### config.mk
export PLATFORM = ihp-sg13g2
export DESIGN_NAME = exe_stage_mc
export DESIGN_NICKNAME = d
export VERILOG_FILES = /design/src/rtl/exe_stage_mc.sv
export SDC_FILE = /design/constraint.sdc
export NUM_CORES = 1
export LEC_CHECK = 0
export BUFFER_PORTS_ARGS = -buffer_cell sg13g2_buf_2
export CAP_MARGIN = 20
export CORE_UTILIZATION = 30
export CTS_BUF_LIST = sg13g2_buf_2
export DETAILED_ROUTE_END_ITERATION = 7
export HOLD_SLACK_MARGIN = 0.06
export PLACE_DENSITY = 0.54
export SLEW_MARGIN = 0
export SYNTH_ARGS = -nofsm -noshare
export SYNTH_HDL_FRONTEND = slang
export SYNTH_SLANG_ARGS = --single-unit
### constraint.sdc
create_clock -name clk -period 6.05 [get_ports clk]
set_input_delay 1.5125 -clock clk [delete_from_list [all_inputs] [get_ports clk]]
set_output_delay 1.5125 -clock clk [all_outputs]
set_load 0.02 [all_outputs]
### src/rtl/exe_stage_mc.sv
// Multi-cycle execute stage: operand forwarding, single-cycle ALU and an
// iterative unsigned multiply/divide unit behind valid/ready handshakes.
//
//  state | meaning
//  IDLE  | no operation held, ready to accept
//  BUSY  | multiply/divide iterating, one step per cycle
//  HOLD  | result registers valid, waiting for out_ready
module exe_stage_mc #(
    parameter int W   = 32,
    parameter int RW  = 5,
    parameter int SHW = $clog2(W)
) (
    input  logic          clk,
    input  logic          rst,
    input  logic          in_valid,
    output logic          in_ready,
    input  logic [3:0]    id_op,
    input  logic [W-1:0]  id_a,
    input  logic [W-1:0]  id_b,
    input  logic [W-1:0]  id_imm,
    input  logic          id_use_imm,
    input  logic [RW-1:0] id_rs,
    input  logic [RW-1:0] id_rt,
    input  logic [RW-1:0] id_rd,
    input  logic          id_wr,
    input  logic [RW-1:0] mem_rd,
    input  logic [RW-1:0] wb_rd,
    input  logic          mem_wr,
    input  logic          wb_wr,
    input  logic [W-1:0]  mem_fwd,
    input  logic [W-1:0]  wb_fwd,
    output logic          out_valid,
    input  logic          out_ready,
    output logic [W-1:0]  out_result,
    output logic [W-1:0]  out_hi,
    output logic [RW-1:0] out_rd,
    output logic          out_wr,
    output logic          busy
);

    localparam int CW = SHW + 1;

    localparam logic [3:0] OP_ADD  = 4'd0;
    localparam logic [3:0] OP_SUB  = 4'd1;
    localparam logic [3:0] OP_AND  = 4'd2;
    localparam logic [3:0] OP_OR   = 4'd3;
    localparam logic [3:0] OP_XOR  = 4'd4;
    localparam logic [3:0] OP_NOR  = 4'd5;
    localparam logic [3:0] OP_SLT  = 4'd6;
    localparam logic [3:0] OP_SLTU = 4'd7;
    localparam logic [3:0] OP_SLL  = 4'd8;
    localparam logic [3:0] OP_SRL  = 4'd9;
    localparam logic [3:0] OP_SRA  = 4'd10;
    localparam logic [3:0] OP_MUL  = 4'd11;
    localparam logic [3:0] OP_DIV  = 4'd12;

    typedef enum logic [1:0] {IDLE, BUSY, HOLD} stateT;

    stateT          state, nextState;
    logic [CW-1:0]  cnt;
    logic           isDiv;
    logic [W-1:0]   opnd;
    logic [W-1:0]   resLo, resHi;
    logic [RW-1:0]  rdReg;
    logic           wrReg;

    logic [W-1:0]   fwdA, fwdB, aluRes;
    logic [SHW-1:0] shAmt;
    logic           accept, isMulti;
    logic [W:0]     mulSum, divShift, divDiff;

    // MEM beats WB; register 0 is hard-wired and never forwarded.
    always_comb begin
        fwdA = id_a;
        if (id_rs != '0 && mem_wr && mem_rd == id_rs)     fwdA = mem_fwd;
        else if (id_rs != '0 && wb_wr && wb_rd == id_rs)  fwdA = wb_fwd;
        fwdB = id_b;
        if (id_use_imm)                                   fwdB = id_imm;
        else if (id_rt != '0 && mem_wr && mem_rd == id_rt) fwdB = mem_fwd;
        else if (id_rt != '0 && wb_wr && wb_rd == id_rt)   fwdB = wb_fwd;
    end

    assign shAmt   = fwdB[SHW-1:0];
    assign isMulti = (id_op == OP_MUL) || (id_op == OP_DIV);
    assign accept  = in_valid && in_ready;

    always_comb begin
        aluRes = '0;
        case (id_op)
            OP_ADD:  aluRes = fwdA + fwdB;
            OP_SUB:  aluRes = fwdA - fwdB;
            OP_AND:  aluRes = fwdA & fwdB;
            OP_OR:   aluRes = fwdA | fwdB;
            OP_XOR:  aluRes = fwdA ^ fwdB;
            OP_NOR:  aluRes = ~(fwdA | fwdB);
            OP_SLT:  aluRes = W'($signed(fwdA) < $signed(fwdB));
            OP_SLTU: aluRes = W'(fwdA < fwdB);
            OP_SLL:  aluRes = fwdA << shAmt;
            OP_SRL:  aluRes = fwdA >> shAmt;
            OP_SRA:  aluRes = $unsigned($signed(fwdA) >>> shAmt);
            default: aluRes = '0;
        endcase
    end

    // Multiply keeps the multiplier in resLo and shifts the product in from
    // the top; divide shifts the dividend out of resLo into the remainder.
    assign mulSum   = {1'b0, resHi} + (resLo[0] ? {1'b0, opnd} : '0);
    assign divShift = {resHi, resLo[W-1]};
    assign divDiff  = divShift - {1'b0, opnd};

    always_comb begin
        nextState = state;
        in_ready  = 1'b0;
        case (state)
            IDLE: begin
                in_ready = 1'b1;
                if (in_valid) nextState = isMulti ? BUSY : HOLD;
            end
            BUSY: begin
                if (cnt == CW'(1)) nextState = HOLD;
            end
            HOLD: begin
                in_ready = out_ready;
                if (out_ready) nextState = in_valid ? (isMulti ? BUSY : HOLD) : IDLE;
            end
            default: nextState = IDLE;
        endcase
    end

    always_ff @(posedge clk or negedge rst) begin
        if (!rst) state <= IDLE;
        else      state <= nextState;
    end

    always_ff @(posedge clk or negedge rst) begin
        if (!rst) begin
            cnt   <= '0;
            isDiv <= 1'b0;
            opnd  <= '0;
            resLo <= '0;
            resHi <= '0;
            rdReg <= '0;
            wrReg <= 1'b0;
        end else if (accept) begin
            rdReg <= id_rd;
            wrReg <= id_wr;
            resHi <= '0;
            if (isMulti) begin
                cnt   <= CW'(W);
                isDiv <= (id_op == OP_DIV);
                resLo <= (id_op == OP_DIV) ? fwdA : fwdB;
                opnd  <= (id_op == OP_DIV) ? fwdB : fwdA;
            end else begin
                resLo <= aluRes;
            end
        end else if (state == BUSY) begin
            cnt <= cnt - CW'(1);
            if (isDiv) begin
                if (!divDiff[W]) begin
                    resHi <= divDiff[W-1:0];
                    resLo <= {resLo[W-2:0], 1'b1};
                end else begin
                    resHi <= divShift[W-1:0];
                    resLo <= {resLo[W-2:0], 1'b0};
                end
            end else begin
                resHi <= mulSum[W:1];
                resLo <= {mulSum[0], resLo[W-1:1]};
            end
        end
    end

    assign out_valid  = (state == HOLD);
    assign busy       = (state == BUSY);
    assign out_result = resLo;
    assign out_hi     = resHi;
    assign out_rd     = rdReg;
    assign out_wr     = wrReg;

endmodule
### ihp-sg13g2_excerpts/config.mk
# From ihp-sg13g2/config.mk (excerpt)
# A value set with ?= is a default, which the design's own settings replace.
export DONT_USE_CELLS += \
sg13g2_lgcp_1 \
sg13g2_sighold \
sg13g2_slgcp_1 \
sg13g2_dfrbp_2
export MIN_ROUTING_LAYER    ?= Metal2
export MAX_ROUTING_LAYER    ?= Metal5
### ihp-sg13g2_excerpts/tech.lef
# From ihp-sg13g2/lef/sg13g2_tech.lef (excerpt)
LAYER Metal1
  TYPE ROUTING ;
  DIRECTION HORIZONTAL ;
  PITCH 0.42 ;
  WIDTH 0.16 ;
END Metal1
LAYER Metal2
  TYPE ROUTING ;
  DIRECTION VERTICAL ;
  PITCH 0.48 ;
  WIDTH 0.20 ;
END Metal2
LAYER Metal3
  TYPE ROUTING ;
  DIRECTION HORIZONTAL ;
  PITCH 0.42 ;
  WIDTH 0.20 ;
END Metal3
LAYER Metal4
  TYPE ROUTING ;
  DIRECTION VERTICAL ;
  PITCH 0.48 ;
  WIDTH 0.20 ;
END Metal4
LAYER Metal5
  TYPE ROUTING ;
  DIRECTION HORIZONTAL ;
  PITCH 0.42 ;
  WIDTH 0.20 ;
END Metal5
# From ihp-sg13g2/lef/sg13g2_stdcell.lef (excerpt)
SITE CoreSite
  CLASS CORE ;
  SIZE 0.48 BY 3.78 ;
END CoreSite
### ihp-sg13g2_excerpts/setRC.tcl
# From ihp-sg13g2/setRC.tcl (excerpt)
# Resistance in kohm and capacitance in pF, per um of wire. Final timing uses extracted values instead.
set_layer_rc -layer Metal2 -resistance 2.53519E-03 -capacitance 1.69121E-04
set_layer_rc -layer Metal3 -resistance 1.54329E-03 -capacitance 1.82832E-04
set_layer_rc -layer Metal4 -resistance 6.31424E-04 -capacitance 1.66454E-04
set_layer_rc -layer Metal5 -resistance 6.84051E-04 -capacitance 8.57431E-05
set_wire_rc -signal -resistance 2.07259E-03 -capacitance 1.73072E-04
set_wire_rc -clock -resistance 2.48603E-03 -capacitance 1.44812E-04
### ihp-sg13g2_excerpts/cells.lib
/* Excerpt of the cell library that the flow read, with its values unchanged. It holds, for a
   selection of cell families, the type with the most total area after synthesis of the first run.
   Some cells of the worst setup path after layout of the first run are included. Delay tables are
   given for some arcs of that path. Of an arc's conditions, only those that set its delay on the
   path are kept. Other cells, attributes and tables are omitted. */
/* ihp-sg13g2/lib/sg13g2_stdcell_typ_1p20V_25C.lib */
library (sg13g2_stdcell_typ_1p20V_25C) {
  delay_model : table_lookup;
  capacitive_load_unit (1,pf);
  leakage_power_unit : "1pW";
  time_unit : "1ns";
  voltage_unit : "1V";
  nom_temperature : 25;
  nom_voltage : 1.2;
  operating_conditions (sg13g2_stdcell_typ_1p20V_25C) {
    process : 1;
    temperature : 25;
    voltage : 1.2;
  }
  lu_table_template (TIMING_DELAY_7x7ds1) {
    variable_1 : input_net_transition;
    variable_2 : total_output_net_capacitance;
  }
  cell (sg13g2_a21o_1) {
    area : 12.7008;
    pin (X) {
      direction : "output";
      function : "((A1*A2)+B1)";
      max_capacitance : 0.3;
      timing () {
        related_pin : "B1";
        timing_sense : positive_unate;
        timing_type : combinational;
        when : "(A1 * !A2)";
        cell_rise (TIMING_DELAY_7x7ds1) {
          index_1 ("0.0186, 0.0966, 0.174, 0.3294, 0.6408, 1.263, 2.5074");
          index_2 ("0.001, 0.0234, 0.039, 0.0648, 0.108, 0.18, 0.3");
          values ( \
            "0.0528939, 0.119182, 0.162454, 0.234033, 0.353477, 0.552233, 0.883901", \
            "0.0869486, 0.154797, 0.198204, 0.269648, 0.389098, 0.588219, 0.919637", \
            "0.1082, 0.178382, 0.221807, 0.293328, 0.412742, 0.611809, 0.94361", \
            "0.137853, 0.21279, 0.256154, 0.327663, 0.447181, 0.64617, 0.977618", \
            "0.178423, 0.263195, 0.306937, 0.377996, 0.497731, 0.696729, 1.02797", \
            "0.22932, 0.331993, 0.376173, 0.446838, 0.56613, 0.765371, 1.09687", \
            "0.294517, 0.42102, 0.470715, 0.5439, 0.663556, 0.86313, 1.19448" \
          );
        }
      }
    }
    pin (A1) {
      direction : "input";
      capacitance : 0.00271758;
    }
    pin (A2) {
      direction : "input";
      capacitance : 0.00280734;
    }
    pin (B1) {
      direction : "input";
      capacitance : 0.00263163;
    }
  }
  cell (sg13g2_a21oi_1) {
    area : 9.072;
    cell_leakage_power : 114.477;
    pin (Y) {
      direction : "output";
      function : "!((A1*A2)+B1)";
      max_capacitance : 0.3;
    }
    pin (A1) {
      direction : "input";
      capacitance : 0.00301392;
    }
    pin (A2) {
      direction : "input";
      capacitance : 0.00304949;
    }
    pin (B1) {
      direction : "input";
      capacitance : 0.00287829;
    }
  }
  cell (sg13g2_buf_1) {
    area : 7.2576;
    cell_leakage_power : 110.317;
    pin (X) {
      direction : "output";
      function : "A";
      max_capacitance : 0.3;
    }
    pin (A) {
      direction : "input";
      capacitance : 0.00226339;
    }
  }
  cell (sg13g2_dfrbpq_1) {
    area : 48.9888;
    cell_leakage_power : 510.516;
    pin (Q) {
      direction : "output";
      function : "IQ";
      max_capacitance : 0.3;
    }
    pin (CLK) {
      direction : "input";
      capacitance : 0.00276968;
    }
    pin (D) {
      direction : "input";
      capacitance : 0.00141962;
    }
    pin (RESET_B) {
      direction : "input";
      capacitance : 0.00508666;
    }
    ff (IQ,IQN) {
      clear : "RESET_B'";
      clocked_on : "CLK";
      next_state : "D";
    }
  }
  cell (sg13g2_nand2_1) {
    area : 7.2576;
    cell_leakage_power : 81.2456;
    pin (Y) {
      direction : "output";
      function : "!(A*B)";
      max_capacitance : 0.3;
    }
    pin (A) {
      direction : "input";
      capacitance : 0.00288593;
    }
    pin (B) {
      direction : "input";
      capacitance : 0.00297812;
    }
  }
  cell (sg13g2_nor4_2) {
    area : 21.7728;
    pin (Y) {
      direction : "output";
      function : "!(A+B+C+D)";
      max_capacitance : 0.6;
      timing () {
        related_pin : "B";
        timing_sense : negative_unate;
        timing_type : combinational;
        cell_rise (TIMING_DELAY_7x7ds1) {
          index_1 ("0.0186, 0.0966, 0.174, 0.3294, 0.6408, 1.263, 2.5074");
          index_2 ("0.001, 0.0468, 0.078, 0.1296, 0.216, 0.36, 0.6");
          values ( \
            "0.106402, 0.381209, 0.565723, 0.870422, 1.38039, 2.23012, 3.64633", \
            "0.131772, 0.407908, 0.592791, 0.898184, 1.40872, 2.25888, 3.6756", \
            "0.148284, 0.429142, 0.614416, 0.91995, 1.43094, 2.28123, 3.69725", \
            "0.171035, 0.469407, 0.655678, 0.961455, 1.47611, 2.32276, 3.73989", \
            "0.198486, 0.541047, 0.735455, 1.04524, 1.55715, 2.40812, 3.82583", \
            "0.229612, 0.652975, 0.869757, 1.19948, 1.724, 2.5772, 3.99471", \
            "0.283305, 0.82364, 1.08197, 1.45514, 2.02385, 2.90841, 4.33699" \
          );
        }
      }
    }
    pin (A) {
      direction : "input";
      capacitance : 0.00575888;
    }
    pin (B) {
      direction : "input";
      capacitance : 0.00571716;
    }
    pin (C) {
      direction : "input";
      capacitance : 0.00567206;
    }
    pin (D) {
      direction : "input";
      capacitance : 0.00553397;
    }
  }
  cell (sg13g2_o21ai_1) {
    area : 9.072;
    cell_leakage_power : 126.64;
    pin (Y) {
      direction : "output";
      function : "!((A1+A2)*B1)";
      max_capacitance : 0.3;
    }
    pin (A1) {
      direction : "input";
      capacitance : 0.00337155;
    }
    pin (A2) {
      direction : "input";
      capacitance : 0.0033406;
    }
    pin (B1) {
      direction : "input";
      capacitance : 0.00320963;
    }
  }
  cell (sg13g2_or3_1) {
    area : 12.7008;
    pin (X) {
      direction : "output";
      function : "(A+B+C)";
      max_capacitance : 0.3;
      timing () {
        related_pin : "B";
        timing_sense : positive_unate;
        timing_type : combinational;
        cell_fall (TIMING_DELAY_7x7ds1) {
          index_1 ("0.0186, 0.0966, 0.174, 0.3294, 0.6408, 1.263, 2.5074");
          index_2 ("0.001, 0.0234, 0.039, 0.0648, 0.108, 0.18, 0.3");
          values ( \
            "0.128107, 0.203094, 0.240933, 0.300179, 0.396809, 0.556906, 0.823261", \
            "0.156272, 0.231527, 0.269774, 0.328907, 0.425563, 0.585704, 0.852069", \
            "0.177169, 0.254006, 0.292505, 0.351961, 0.448708, 0.608977, 0.87564", \
            "0.209146, 0.28931, 0.328312, 0.388304, 0.485781, 0.645965, 0.91237", \
            "0.253286, 0.340232, 0.380473, 0.440705, 0.538595, 0.699444, 0.966367", \
            "0.31122, 0.411361, 0.453286, 0.516435, 0.613602, 0.774322, 1.04102", \
            "0.38955, 0.50993, 0.557556, 0.623937, 0.725409, 0.886033, 1.15326" \
          );
        }
      }
    }
    pin (A) {
      direction : "input";
      capacitance : 0.00259423;
    }
    pin (B) {
      direction : "input";
      capacitance : 0.00252763;
    }
    pin (C) {
      direction : "input";
      capacitance : 0.00240308;
    }
  }
}
# Cells and area after synthesis of the first run, for the excerpt's cell types
# cell n area_um2
set synth_cell_usage {}
lappend synth_cell_usage {dfrbpq_1 111 5437.8}
lappend synth_cell_usage {o21ai_1 431 3910.0}
lappend synth_cell_usage {a21oi_1 379 3438.3}
lappend synth_cell_usage {nand2_1 375 2721.6}
lappend synth_cell_usage {buf_1 345 2503.9}
lappend synth_cell_usage {a21o_1 109 1384.4}
lappend synth_cell_usage {or3_1 14 177.8}
lappend synth_cell_usage {nor4_2 8 174.2}
lappend synth_cell_usage {{types not in the excerpt (28)} 1530 16334.5}
lappend synth_cell_usage {total 3302 36082.4}

# Cell delays on the worst setup path of the routed design of the first run
# Loads are pin plus wire capacitance. Wire resistance can move a delay away from a plain table lookup.
dict set report layout_path_start {
  path_kind {input -> register}
  input_arrival_ns 1.5125
}
# cell arc edges wire_delay_in_ns input_slew_ns load_cap_pF arc_delay_ns
set layout_path_arcs {}
lappend layout_path_arcs {buf_2 A->X fall->fall 0.0000 0.0001 0.0243 0.0834}
lappend layout_path_arcs {nor4_2 B->Y fall->rise 0.0003 0.0484 0.0081 0.1588}
lappend layout_path_arcs {a221oi_1 B1->Y rise->fall 0.0001 0.1287 0.0241 0.2009}
lappend layout_path_arcs {and2_1 B->X fall->fall 0.0006 0.1744 0.0312 0.1973}
lappend layout_path_arcs {a221oi_1 A2->Y fall->rise 0.0001 0.1037 0.0263 0.3773}
lappend layout_path_arcs {nand2b_1 A_N->Y rise->rise 0.0009 0.3807 0.0120 0.1770}
lappend layout_path_arcs {buf_1 A->X rise->rise 0.0001 0.0672 0.0280 0.1490}
lappend layout_path_arcs {nand4_1 C->Y rise->fall 0.0002 0.1201 0.0033 0.1295}
lappend layout_path_arcs {nand3_1 C->Y fall->rise 0.0000 0.1175 0.0109 0.1032}
lappend layout_path_arcs {a221oi_1 B1->Y rise->fall 0.0001 0.0776 0.0138 0.1285}
lappend layout_path_arcs {o21ai_1 A2->Y fall->rise 0.0002 0.1377 0.0043 0.1240}
lappend layout_path_arcs {a221oi_1 A1->Y rise->fall 0.0000 0.0941 0.0139 0.1471}
lappend layout_path_arcs {o21ai_1 A1->Y fall->rise 0.0003 0.1273 0.0296 0.3092}
lappend layout_path_arcs {a21o_1 B1->X rise->rise 0.0007 0.3156 0.0036 0.1440}
lappend layout_path_arcs {nand4_1 A->Y rise->fall 0.0000 0.0405 0.0178 0.1998}
lappend layout_path_arcs {o21ai_1 A1->Y fall->rise 0.0002 0.2216 0.0093 0.1875}
lappend layout_path_arcs {nand4_1 C->Y rise->fall 0.0001 0.1394 0.0127 0.2124}
lappend layout_path_arcs {a22oi_1 A1->Y fall->rise 0.0001 0.2254 0.0329 0.3189}
lappend layout_path_arcs {o21ai_1 A1->Y rise->fall 0.0013 0.3020 0.0169 0.2056}
lappend layout_path_arcs {o21ai_1 A1->Y fall->rise 0.0002 0.1481 0.0071 0.1530}
lappend layout_path_arcs {a221oi_1 B2->Y rise->fall 0.0000 0.1165 0.0147 0.1494}
lappend layout_path_arcs {or3_1 B->X fall->fall 0.0003 0.1909 0.0198 0.2450}
lappend layout_path_arcs {nor4_2 B->Y fall->rise 0.0004 0.0888 0.0040 0.1471}
lappend layout_path_arcs {nor3_1 C->Y rise->fall 0.0000 0.1154 0.0059 0.0674}
lappend layout_path_arcs {a221oi_1 A1->Y fall->rise 0.0001 0.0598 0.0022 0.1323}
dict set report layout_path_end {
  arrival_time_ns 5.9662
  required_ns 6.3162
  path_slack_ns 0.3500
}

==> impl_metrics.json, run 1 <==
{
  "violations": "fanout limit",
  "drtIter0Drc": 2176,
  "cts_hold_buf": 0,
  "hold_ws_ps": 302,
  "areaGrowthSynthToFinish_pct": 4.51,
  "skew_ps": 24.3,
  "io_buffers": 269,
  "taps": 0,
  "r2r_start": "out_hi[0]",
  "postSynthAreaPerCell_um2": 10.9,
  "rsz0062_at_grt": "false",
  "grt-ovfl-total": 0,
  "hp-start": "opnd[2]",
  "cts_tree": "built",
  "cts_buffers": 17,
  "period_needed_ps": 5700,
  "grt_usage": 0.107,
  "final_util": 0.316,
  "firstDrtPassIters": 5,
  "p_leak_nw": 5160,
  "ys_seq_area_frac": 0.151,
  "cp.arrival_ps": 5970,
  "endpoint_kind": "flip-flop",
  "setup_violations": 0,
  "clock_path_buffers": 2,
  "max_cap_violations": 0,
  "fanout_violations": 1,
  "clkTransAtPathRegs_ps": 90,
  "fp.dieW_um": 382,
  "hold_viol": 0,
  "tns_ps": 0,
  "worst_slew_pin_slew_ps": 732,
  "ys_seq_elements": 111,
  "htreeDepth": 4,
  "crit_slowest_cell": "a221oi_1",
  "required_ps": 6320,
  "grt_antenna_before_repair": 1,
  "mostFrequentLayoutCell": "o21ai_1",
  "worstSetupPathType": "input pin to flip-flop",
  "wl_per_cell_um": 35.4,
  "synth_top_area_share": 0.151,
  "nNetsFinal": 3708,
  "synth.area.top_cells": "dfrbpq_1 15%, o21ai_1 11%, a21oi_1 9.5%",
  "ant_nets": 0,
  "regToRegSetupSlack_ps": 1340,
  "coreArea_mm2": 0.119,
  "holdPathStages": 2,
  "power_mw": 3.20,
  "insertion_delay_ps": 410,
  "power.density_mw_per_mm2": 84.7,
  "status": "finished, violations left",
  "ys_warn_count": 1,
  "synth.distinct_cells": 36,
  "io_pins": 270,
  "rr_endpoint": "out_hi[9]",
  "root_buffer": "buf_2",
  "synth_area_leader_cell": "dfrbpq_1",
  "grt_pass1_vias": 23600,
  "syn_inst": 3302,
  "drive_above_1_share": 0.0877,
  "gp_congestion": 0.636,
  "crit_path_frequent_cell": "a221oi_1",
  "dieArea_mm2": 0.146,
  "use_metal4": 0.00497,
  "drcViolationCount": 0,
  "fmax_mhz": 175,
  "grtUsagemetal2": 0.244,
  "relSlewSlack": 0.708,
  "hpwl_mm": 106,
  "start_kind": "input pin",
  "syn-num-nets": 3499,
  "post-cts-setup-buffers": 0,
  "min_path_type": "flip-flop to flip-flop",
  "wl_mm": 124,
  "rows": 91,
  "path_max_fanout": 6,
  "num_antenna_cells": 0,
  "grtUsagemetal3": 0.184,
  "start_util": 0.303,
  "post_cts_resized": 0,
  "grt_pass1_wl_mm": 180,
  "holdPathEnd": "opnd[2]",
  "die_h_um": 382,
  "grt_max_degree": 17,
  "vias_per_cell": 7.00,
  "r2r_cells": 24,
  "drv_slew": 0,
  "vias": 24600,
  "cpPeakStageDelay_ps": 380,
  "irDropWorstVdd_mv": 2.48,
  "cts.sinks": 111,
  "synthesis.area_mm2": 0.0361,
  "final_cell_mix": "431 x o21ai_1, 379 x a21oi_1, 375 x nand2_1",
  "place_ws_ps": 24.1,
  "fin_crit_sh": 0.942,
  "busiest_layer": "Metal2",
  "setup_slack_ps": 350
}
## worst max-delay path by stage
stage              from        endpoint  slack (ps)  cells after the start
2_1_floorplan  id_rs[1]  out_result[30]         980                     32
3_3_place_gp   id_rt[3]  out_result[30]         140                     25
3_5_place_dp   id_rt[3]  out_result[30]          20                     25
4_1_cts        id_rt[3]  out_result[30]         470                     25
5_1_grt        id_rt[3]  out_result[30]         110                     25
6_report       id_rt[1]  out_result[30]         350                     25
## layout make-up
cell class,count,area (µm²)
Sequential cell,111,5440
Clock buffer,17,154
Fill cell,8422,81500
Multi-Input combinational cell,2684,26700
Clock inverter,1,5.44
Inverter,77,419
Timing Repair Buffer,620,4990
## critical path: cells and delay by family
family                 cells  cell delay [ps]
AOI/OAI and AO/OA         13             2580
buffers and inverters      2              230
and+or+nand+nor           10             1650
## logic make-up after synthesis
| kind of cell | after synthesis | synth area share |
|---|---|---|
| buffers and inverters | 507 | 0.109 |
| and+or+nand+nor | 1255 | 0.291 |
| xor gates and xnor gates | 192 | 0.0772 |
| DFF | 111 | 0.151 |
| muxes | 116 | 0.0600 |
| AOI/OAI and AO/OA | 1121 | 0.312 |
## power by group
group / internal [mW] / total, mW / switching [mW]
sequential: 1.18 / 1.32 / 0.139
combinational: 0.624 / 1.65 / 1.02
clock: 0.0561 / 0.226 / 0.165
## state kept, by name (all words and copies together), names as in the netlist
signal and cells:
isDiv 1, out_result 32, opnd 32, state 2, out_hi 32, cnt 6
out_wr 1, out_rd 5
## layer usage
metal | vias up | routed length [µm]
Metal4 | 51 | 8500
Metal3 | 1081 | 59300
Metal5 | - | 750
Metal2 | 11600 | 55900
Metal1 | 11900 | -
## per-stage QoR
stage                     instances  cell area [µm²]
after CTS                      3510            37700
after floorplan                3302            36100
final                          3510            37700
after global placement         3492            37600
after global routing           3510            37700
after detailed placement       3492            37600
## cells in the mapped netlist (all sizes together)
| cell | count |
|---|---|
| a21oi | 381 |
| nand2b | 47 |
| nor2 | 343 |
| inv | 77 |
| and2 | 121 |
| or2 | 46 |
| nor2b | 45 |
| nand3 | 89 |
| mux2 | 113 |
| xnor2 | 134 |
| and3 | 10 |
| a22oi | 111 |
| dfrbpq | 111 |
| or3 | 14 |
| o21ai | 431 |
| a221oi | 87 |
| nor3 | 79 |
| and4 | 4 |
| a21o | 111 |
| nor4 | 37 |
| nand2 | 375 |
| xor2 | 58 |
| or4 | 3 |
| buf | 430 |
| nand4 | 31 |
| mux4 | 3 |
| nand3b | 11 |
Note: power is estimated with default switching activity, not from simulation.
==> inputs of run 2 (changes only) <==
--- a/config.mk
+++ b/config.mk
@@ -5,13 +5,15 @@
 export SDC_FILE = /design/constraint.sdc
 export NUM_CORES = 1
 export LEC_CHECK = 0
+export ABC_AREA = 1
+export ABC_CLOCK_PERIOD_IN_PS = 6050
 export BUFFER_PORTS_ARGS = -buffer_cell sg13g2_buf_2
 export CAP_MARGIN = 20
 export CORE_UTILIZATION = 30
 export CTS_BUF_LIST = sg13g2_buf_2
 export DETAILED_ROUTE_END_ITERATION = 7
 export HOLD_SLACK_MARGIN = 0.06
-export PLACE_DENSITY = 0.54
+export PLACE_DENSITY = 0.55
 export SLEW_MARGIN = 0
 export SYNTH_ARGS = -nofsm -noshare
 export SYNTH_HDL_FRONTEND = slang
==> run 2 against run 1 <==
Against the previous run:
- the flow still finishes with violations (fanout limit)
- die area is 4.4% lower
- power is 24% higher
- routed wire length is 3.7% lower
- clock skew grew 10 ps
- global-route usage is 0.17 points higher
- utilization is 0.41 points lower
- clock power up 2%
- via count shrank 2.4%
- first-iteration DRC count decreased by 2.7%
- critical path depth is 24 higher
- synthesized cell count grew 0.88%
- critical endpoint is now out_result[0]
==> impl_metrics.json, run 2 <==
{
  "status": "finished, violations left",
  "violations": "fanout limit",
  "power_mw": 3.95,
  "fanout_violations": 1,
  "r2r_cells": 43,
  "dieArea_mm2": 0.139,
  "ys_seq_area_frac": 0.158,
  "drcViolationCount": 0,
  "regToRegSetupSlack_ps": 1660,
  "irDropWorstVdd_mv": 4.69,
  "start_kind": "input pin",
  "ant_nets": 0,
  "place_ws_ps": 734,
  "worstSetupPathType": "input pin to flip-flop",
  "hpwl_mm": 104,
  "place_inst": 3616,
  "grt_usage": 0.109,
  "syn-num-nets": 3528,
  "synth_area_leader_cell": "dfrbpq_1",
  "setup_slack_ps": 1070,
  "endpoint_kind": "flip-flop",
  "holdPathEnd": "state[1]",
  "vias_per_cell": 6.60,
  "hold_viol": 0,
  "power.density_mw_per_mm2": 111,
  "io_pins": 270,
  "max_cap_violations": 0,
  "ys_warn_count": 1,
  "wl_mm": 120,
  "final_cell_mix": "639 x nand2_1, 343 x nor2_1, 339 x inv_1",
  "mostFrequentLayoutCell": "nand2_1",
  "path_max_fanout": 8,
  "vias": 24000,
  "r2r_start": "out_hi[0]",
  "layoutNonFillerInstCount": 3634,
  "holdPathStages": 1,
  "synth_ff_type": "dfrbpq_1",
  "insertion_delay_ps": 420,
  "synthesis.area_mm2": 0.0343,
  "crit_buf_inv": 3,
  "hp-start": "state[0]",
  "rows": 89,
  "drtIter0Drc": 2117,
  "drv_slew": 0,
  "yosys-top-cells-count": "639 x nand2_1, 343 x nor2_1, 338 x inv_1",
  "relSlewSlack": 0.762,
  "num_antenna_cells": 0,
  "areaGrowthSynthToFinish_pct": 3.45,
  "io_buffers": 269,
  "clkTransAtPathRegs_ps": 110,
  "crit_slowest_cell": "nand2_2",
  "taps": 0,
  "final-seq-area_mm2": 0.00544,
  "drive_above_1_share": 0.157,
  "synth_most_common_cell": "nand2_1",
  "cp.arrival_ps": 5270,
  "grt_pass1_vias": 22900,
  "gp_congestion": 0.652,
  "coreArea_mm2": 0.114,
  "period_needed_ps": 4980,
  "fin_crit_sh": 0.823,
  "tns_ps": 0,
  "synth.distinct_cells": 38,
  "post_cts_resized": 0,
  "fillers": 8199,
  "path_delay_family": "simple AND/OR/NAND/NOR gates",
  "root_buffer": "buf_2",
  "postSynthAreaPerCell_um2": 10.3,
  "htreeDepth": 4,
  "start_util": 0.302,
  "synth.area.top_cells": "dfrbpq_1 16%, nand2_1 14%, o21ai_1 8.8%",
  "grt_pass1_wl_mm": 172,
  "wl_per_cell_um": 32.9,
  "worst_slew_pin_slew_ps": 597,
  "synth_top_area_share": 0.158,
  "firstDrtPassIters": 5,
  "nNetsFinal": 3832,
  "ys_seq_elements": 111,
  "cts_hold_buf": 0,
  "p_leak_nw": 4930,
  "grt_antenna_before_repair": 1,
  "grt-ovfl-total": 0,
  "fmax_mhz": 201,
  "syn_inst": 3331,
  "grt_max_degree": 17,
  "setup_violations": 0,
  "skew_ps": 34.4,
  "post-cts-setup-buffers": 0,
  "min_path_type": "flip-flop to flip-flop",
  "cpPeakStageDelay_ps": 260,
  "die_h_um": 373,
  "clock_path_buffers": 2,
  "multi_input_area_mm2": 0.0232,
  "fp.dieW_um": 373,
  "required_ps": 6340,
  "cts_buffers": 17,
  "crit_path_frequent_cell": "nand2_2",
  "cts_tree": "built",
  "rsz0062_at_grt": "false",
  "cts.sinks": 111,
  "rr_endpoint": "out_hi[30]"
}
==> run 2: layout make-up <==
cell class                      instances  share of cell area
Sequential cell                       111               0.153
Multi-Input combinational cell       2585               0.654
Inverter                              400              0.0687
Clock buffer                           17             0.00434
Timing Repair Buffer                  520               0.120
Clock inverter                          1            0.000153
==> run 2: worst reg2reg max path, delay by kind of cell (launching register included) <==
| family | cells | stage delay, ps |
|---|---|---|
| simple gates | 39 | 3110 |
| buf+inv | 2 | 620 |
| flops | 1 | 290 |
| xor+xnor | 1 | 150 |
| compound gates | 1 | 100 |
==> run 2: routing by layer <==
| layer | part of all wire | routed length (µm) | GRT usage | vias up |
|---|---|---|---|---|
| Metal4 | 0.078 | 9350 | 0.00791 | 39 |
| Metal1 | - | - | - | 11600 |
| Metal5 | 0.0022 | 264 | 0 | - |
| Metal3 | 0.48 | 57800 | 0.190 | 1175 |
| Metal2 | 0.44 | 52300 | 0.242 | 11200 |
==> run 2: cells by family after synthesis <==
logic type,count (synthesis),synth area share
simple gates,1684,0.409
buf+inv,635,0.165
mux,14,0.00740
flops,111,0.158
xor+xnor,62,0.0262
compound gates,825,0.234
==> run 2: how the worst max path moves through the flow <==
stage,startpoint,to,slack [ps],depth (start not counted)
2_1_floorplan,wb_wr,out_result[0],1640,50
3_3_place_gp,id_rt[1],out_result[0],820,51
3_5_place_dp,id_rt[4],out_result[0],730,49
4_1_cts,id_rt[4],out_result[0],1160,49
5_1_grt,id_rt[1],out_result[31],770,54
6_report,id_rt[4],out_result[0],1070,49
==> run 2: metrics by stage <==
| step | instance area (µm²) | utilization | hold WS [ps] |
|---|---|---|---|
| 6_report | 35500 | 0.312 | 290 |
| 5_1_grt | 35500 | 0.312 | 311 |
| 4_1_cts | 35500 | 0.312 | 297 |
| 3_5_place_dp | 35300 | 0.311 | 299 |
| 3_3_place_gp | 35300 | 0.311 | 295 |
| 2_1_floorplan | 34300 | - | 277 |
==> run 2: power by group <==
group          switching (mW)  internal (mW)
Clock                   0.170         0.0561
Sequential              0.194           1.33
Combinational            1.45          0.740
==> inputs of run 3 (changes only) <==
--- a/config.mk
+++ b/config.mk
@@ -5,15 +5,15 @@
 export SDC_FILE = /design/constraint.sdc
 export NUM_CORES = 1
 export LEC_CHECK = 0
-export ABC_AREA = 1
-export ABC_CLOCK_PERIOD_IN_PS = 6050
+export ABC_AREA = 0
+export ABC_CLOCK_PERIOD_IN_PS = 4010
 export BUFFER_PORTS_ARGS = -buffer_cell sg13g2_buf_2
 export CAP_MARGIN = 20
 export CORE_UTILIZATION = 30
 export CTS_BUF_LIST = sg13g2_buf_2
 export DETAILED_ROUTE_END_ITERATION = 7
 export HOLD_SLACK_MARGIN = 0.06
-export PLACE_DENSITY = 0.55
+export PLACE_DENSITY = 0.56
 export SLEW_MARGIN = 0
 export SYNTH_ARGS = -nofsm -noshare
 export SYNTH_HDL_FRONTEND = slang
==> constraint.sdc (replaced) <==
create_clock -name clk -period 4.01 [get_ports clk]
set_input_delay 1.0025 -clock clk [delete_from_list [all_inputs] [get_ports clk]]
set_output_delay 1.0025 -clock clk [all_outputs]
set_load 0.02 [all_outputs]
==> run 3 against run 2 <==
Against the previous run:
- the run ends with fanout limit, setup timing unresolved
- cell count increased by 13%
- clock skew is 7.2 ps lower
- global-route usage increased by 0.25 points
- largest cell class unchanged
- highest routed layer unchanged
==> impl_metrics.json, run 3 (synthesized netlist as in run 1, its figures left out) <==
{
  "irDropWorstVdd_mv": 9.20,
  "place_inst": 4036,
  "grt-ovfl-total": 0,
  "wl_per_cell_um": 31.5,
  "final_cell_mix": "813 x buf_1, 431 x o21ai_1, 394 x buf_2",
  "fmax_mhz": 216,
  "fp.dieW_um": 382,
  "rows": 91,
  "nNetsFinal": 4320,
  "cts.sinks": 111,
  "design_area_mm2": 0.0433,
  "drtIter0Drc": 2210,
  "cpPeakStageDelay_ps": 200,
  "setup_violations": 16,
  "taps": 0,
  "hpwl_mm": 111,
  "areaGrowthSynthToFinish_pct": 20.0,
  "cts_buffers": 17,
  "setup_slack_ps": -626,
  "grt_pass1_vias": 25600,
  "crit_buf_inv": 9,
  "min_path_type": "flip-flop to flip-flop",
  "violations": "fanout limit, setup timing",
  "grt_pass1_wl_mm": 188,
  "multi_input_area_mm2": 0.0271,
  "required_ps": 4270,
  "path_delay_family": "compound AO/OA/AOI/OAI gates",
  "period_needed_ps": 4640,
  "skew_ps": 27.3,
  "cts_tree": "built",
  "insertion_delay_ps": 400,
  "drive_above_1_share": 0.131,
  "dpl_cell_area_mm2": 0.0421,
  "hold_viol": 0,
  "io_buffers": 269,
  "cts_hold_buf": 0,
  "grt_antenna_before_repair": 0,
  "fanout_violations": 1,
  "vias": 26500,
  "crit_path_frequent_cell": "buf_2",
  "num_antenna_cells": 0,
  "firstDrtPassIters": 5,
  "crit_slowest_cell": "a221oi_1",
  "drv_slew": 0,
  "start_kind": "input pin",
  "clkTransAtPathRegs_ps": 90,
  "cp.arrival_ps": 4900,
  "vias_per_cell": 6.44,
  "status": "finished, violations left",
  "mostFrequentLayoutCell": "buf_1",
  "coreArea_mm2": 0.119,
  "relSlewSlack": 0.729,
  "worstSetupPathType": "input pin to flip-flop",
  "hold_ws_ps": 321,
  "max_cap_violations": 0,
  "htreeDepth": 4,
  "rsz0062_at_grt": "true",
  "grt_usage": 0.111,
  "drcViolationCount": 0,
  "power_mw": 5.15,
  "io_pins": 270,
  "final-seq-area_mm2": 0.00545,
  "root_buffer": "buf_2",
  "layoutNonFillerInstCount": 4122,
  "fin_crit_sh": 1.16,
  "start_util": 0.303,
  "path_max_fanout": 5,
  "worst_slew_pin_slew_ps": 680,
  "power.density_mw_per_mm2": 119,
  "fillers": 8297,
  "endpoint_kind": "flip-flop",
  "clock_path_buffers": 2,
  "gp_congestion": 0.642,
  "dieArea_mm2": 0.146,
  "tns_ps": -6460,
  "grt_max_degree": 17,
  "p_leak_nw": 4860,
  "ant_nets": 0,
  "wl_mm": 130,
  "place_ws_ps": -1010,
  "die_h_um": 382,
  "final_util": 0.363
}
[run 3: changes by cell type in the layout (fill, tap and decap cells not counted), moves of 81 or more]
cell     delta
mux2_1     +98
nand3_1   -194
nand2_1   -275
inv_1     -261
xnor2_1    +87
nand2_2   -153
buf_1     +562
a21o_1     +81
and2_1    +106
o21ai_1   +100
buf_2     +108
[run 3: where the power goes]
part	total, mW	internal [mW]	switching, mW
Clock	0.339	0.0846	0.250
Sequential	1.99	1.79	0.205
Combinational	2.82	1.17	1.64
Total	5.15	3.05	2.10
[run 3: worst paths after layout]
path | slack, ps | cells past startpoint | startpoint | to
worst max-delay path | -630 | 32 | wb_rd[0] | out_result[31]
worst min-delay path | 320 | 2 | opnd[25] | opnd[25]
worst max register to register | 270 | 25 | out_hi[1] | out_hi[30]
worst min register to register | 320 | 2 | opnd[25] | opnd[25]
max in group asynchronous | 2400 | 4 | rst | out_result[27]
min in group asynchronous | 850 | 1 | rst | opnd[19]
[run 3: repair_timing]
item                                    CTS  global route
resized for setup                        22           106
endpoints found under the setup margin   19            64
pin swaps                                29            57
setup buffers                            39            48
[run 3: routing by layer]
layer / track usage / up-vias / routed length, µm
Metal1: - / 13100 / -
Metal2: 0.256 / 12300 / 59400
Metal3: 0.186 / 1138 / 59900
Metal4: 0.00886 / 39 / 10000
Metal5: 0.00102 / - / 652
[run 3: area by class of cell]
cell class,count,area share
inverters,77,0.00968
multi-input cells,2684,0.626
flip-flops and latches,111,0.126
clock buffers,17,0.00356
clock inverters,1,0.000126
repair buffers,1232,0.235
[run 3: tightest hold or removal path, cell delays in order (launching register included)]
cell and delay, ps:
dfrbpq_1 210, nand2_1 40, o21ai_1 50
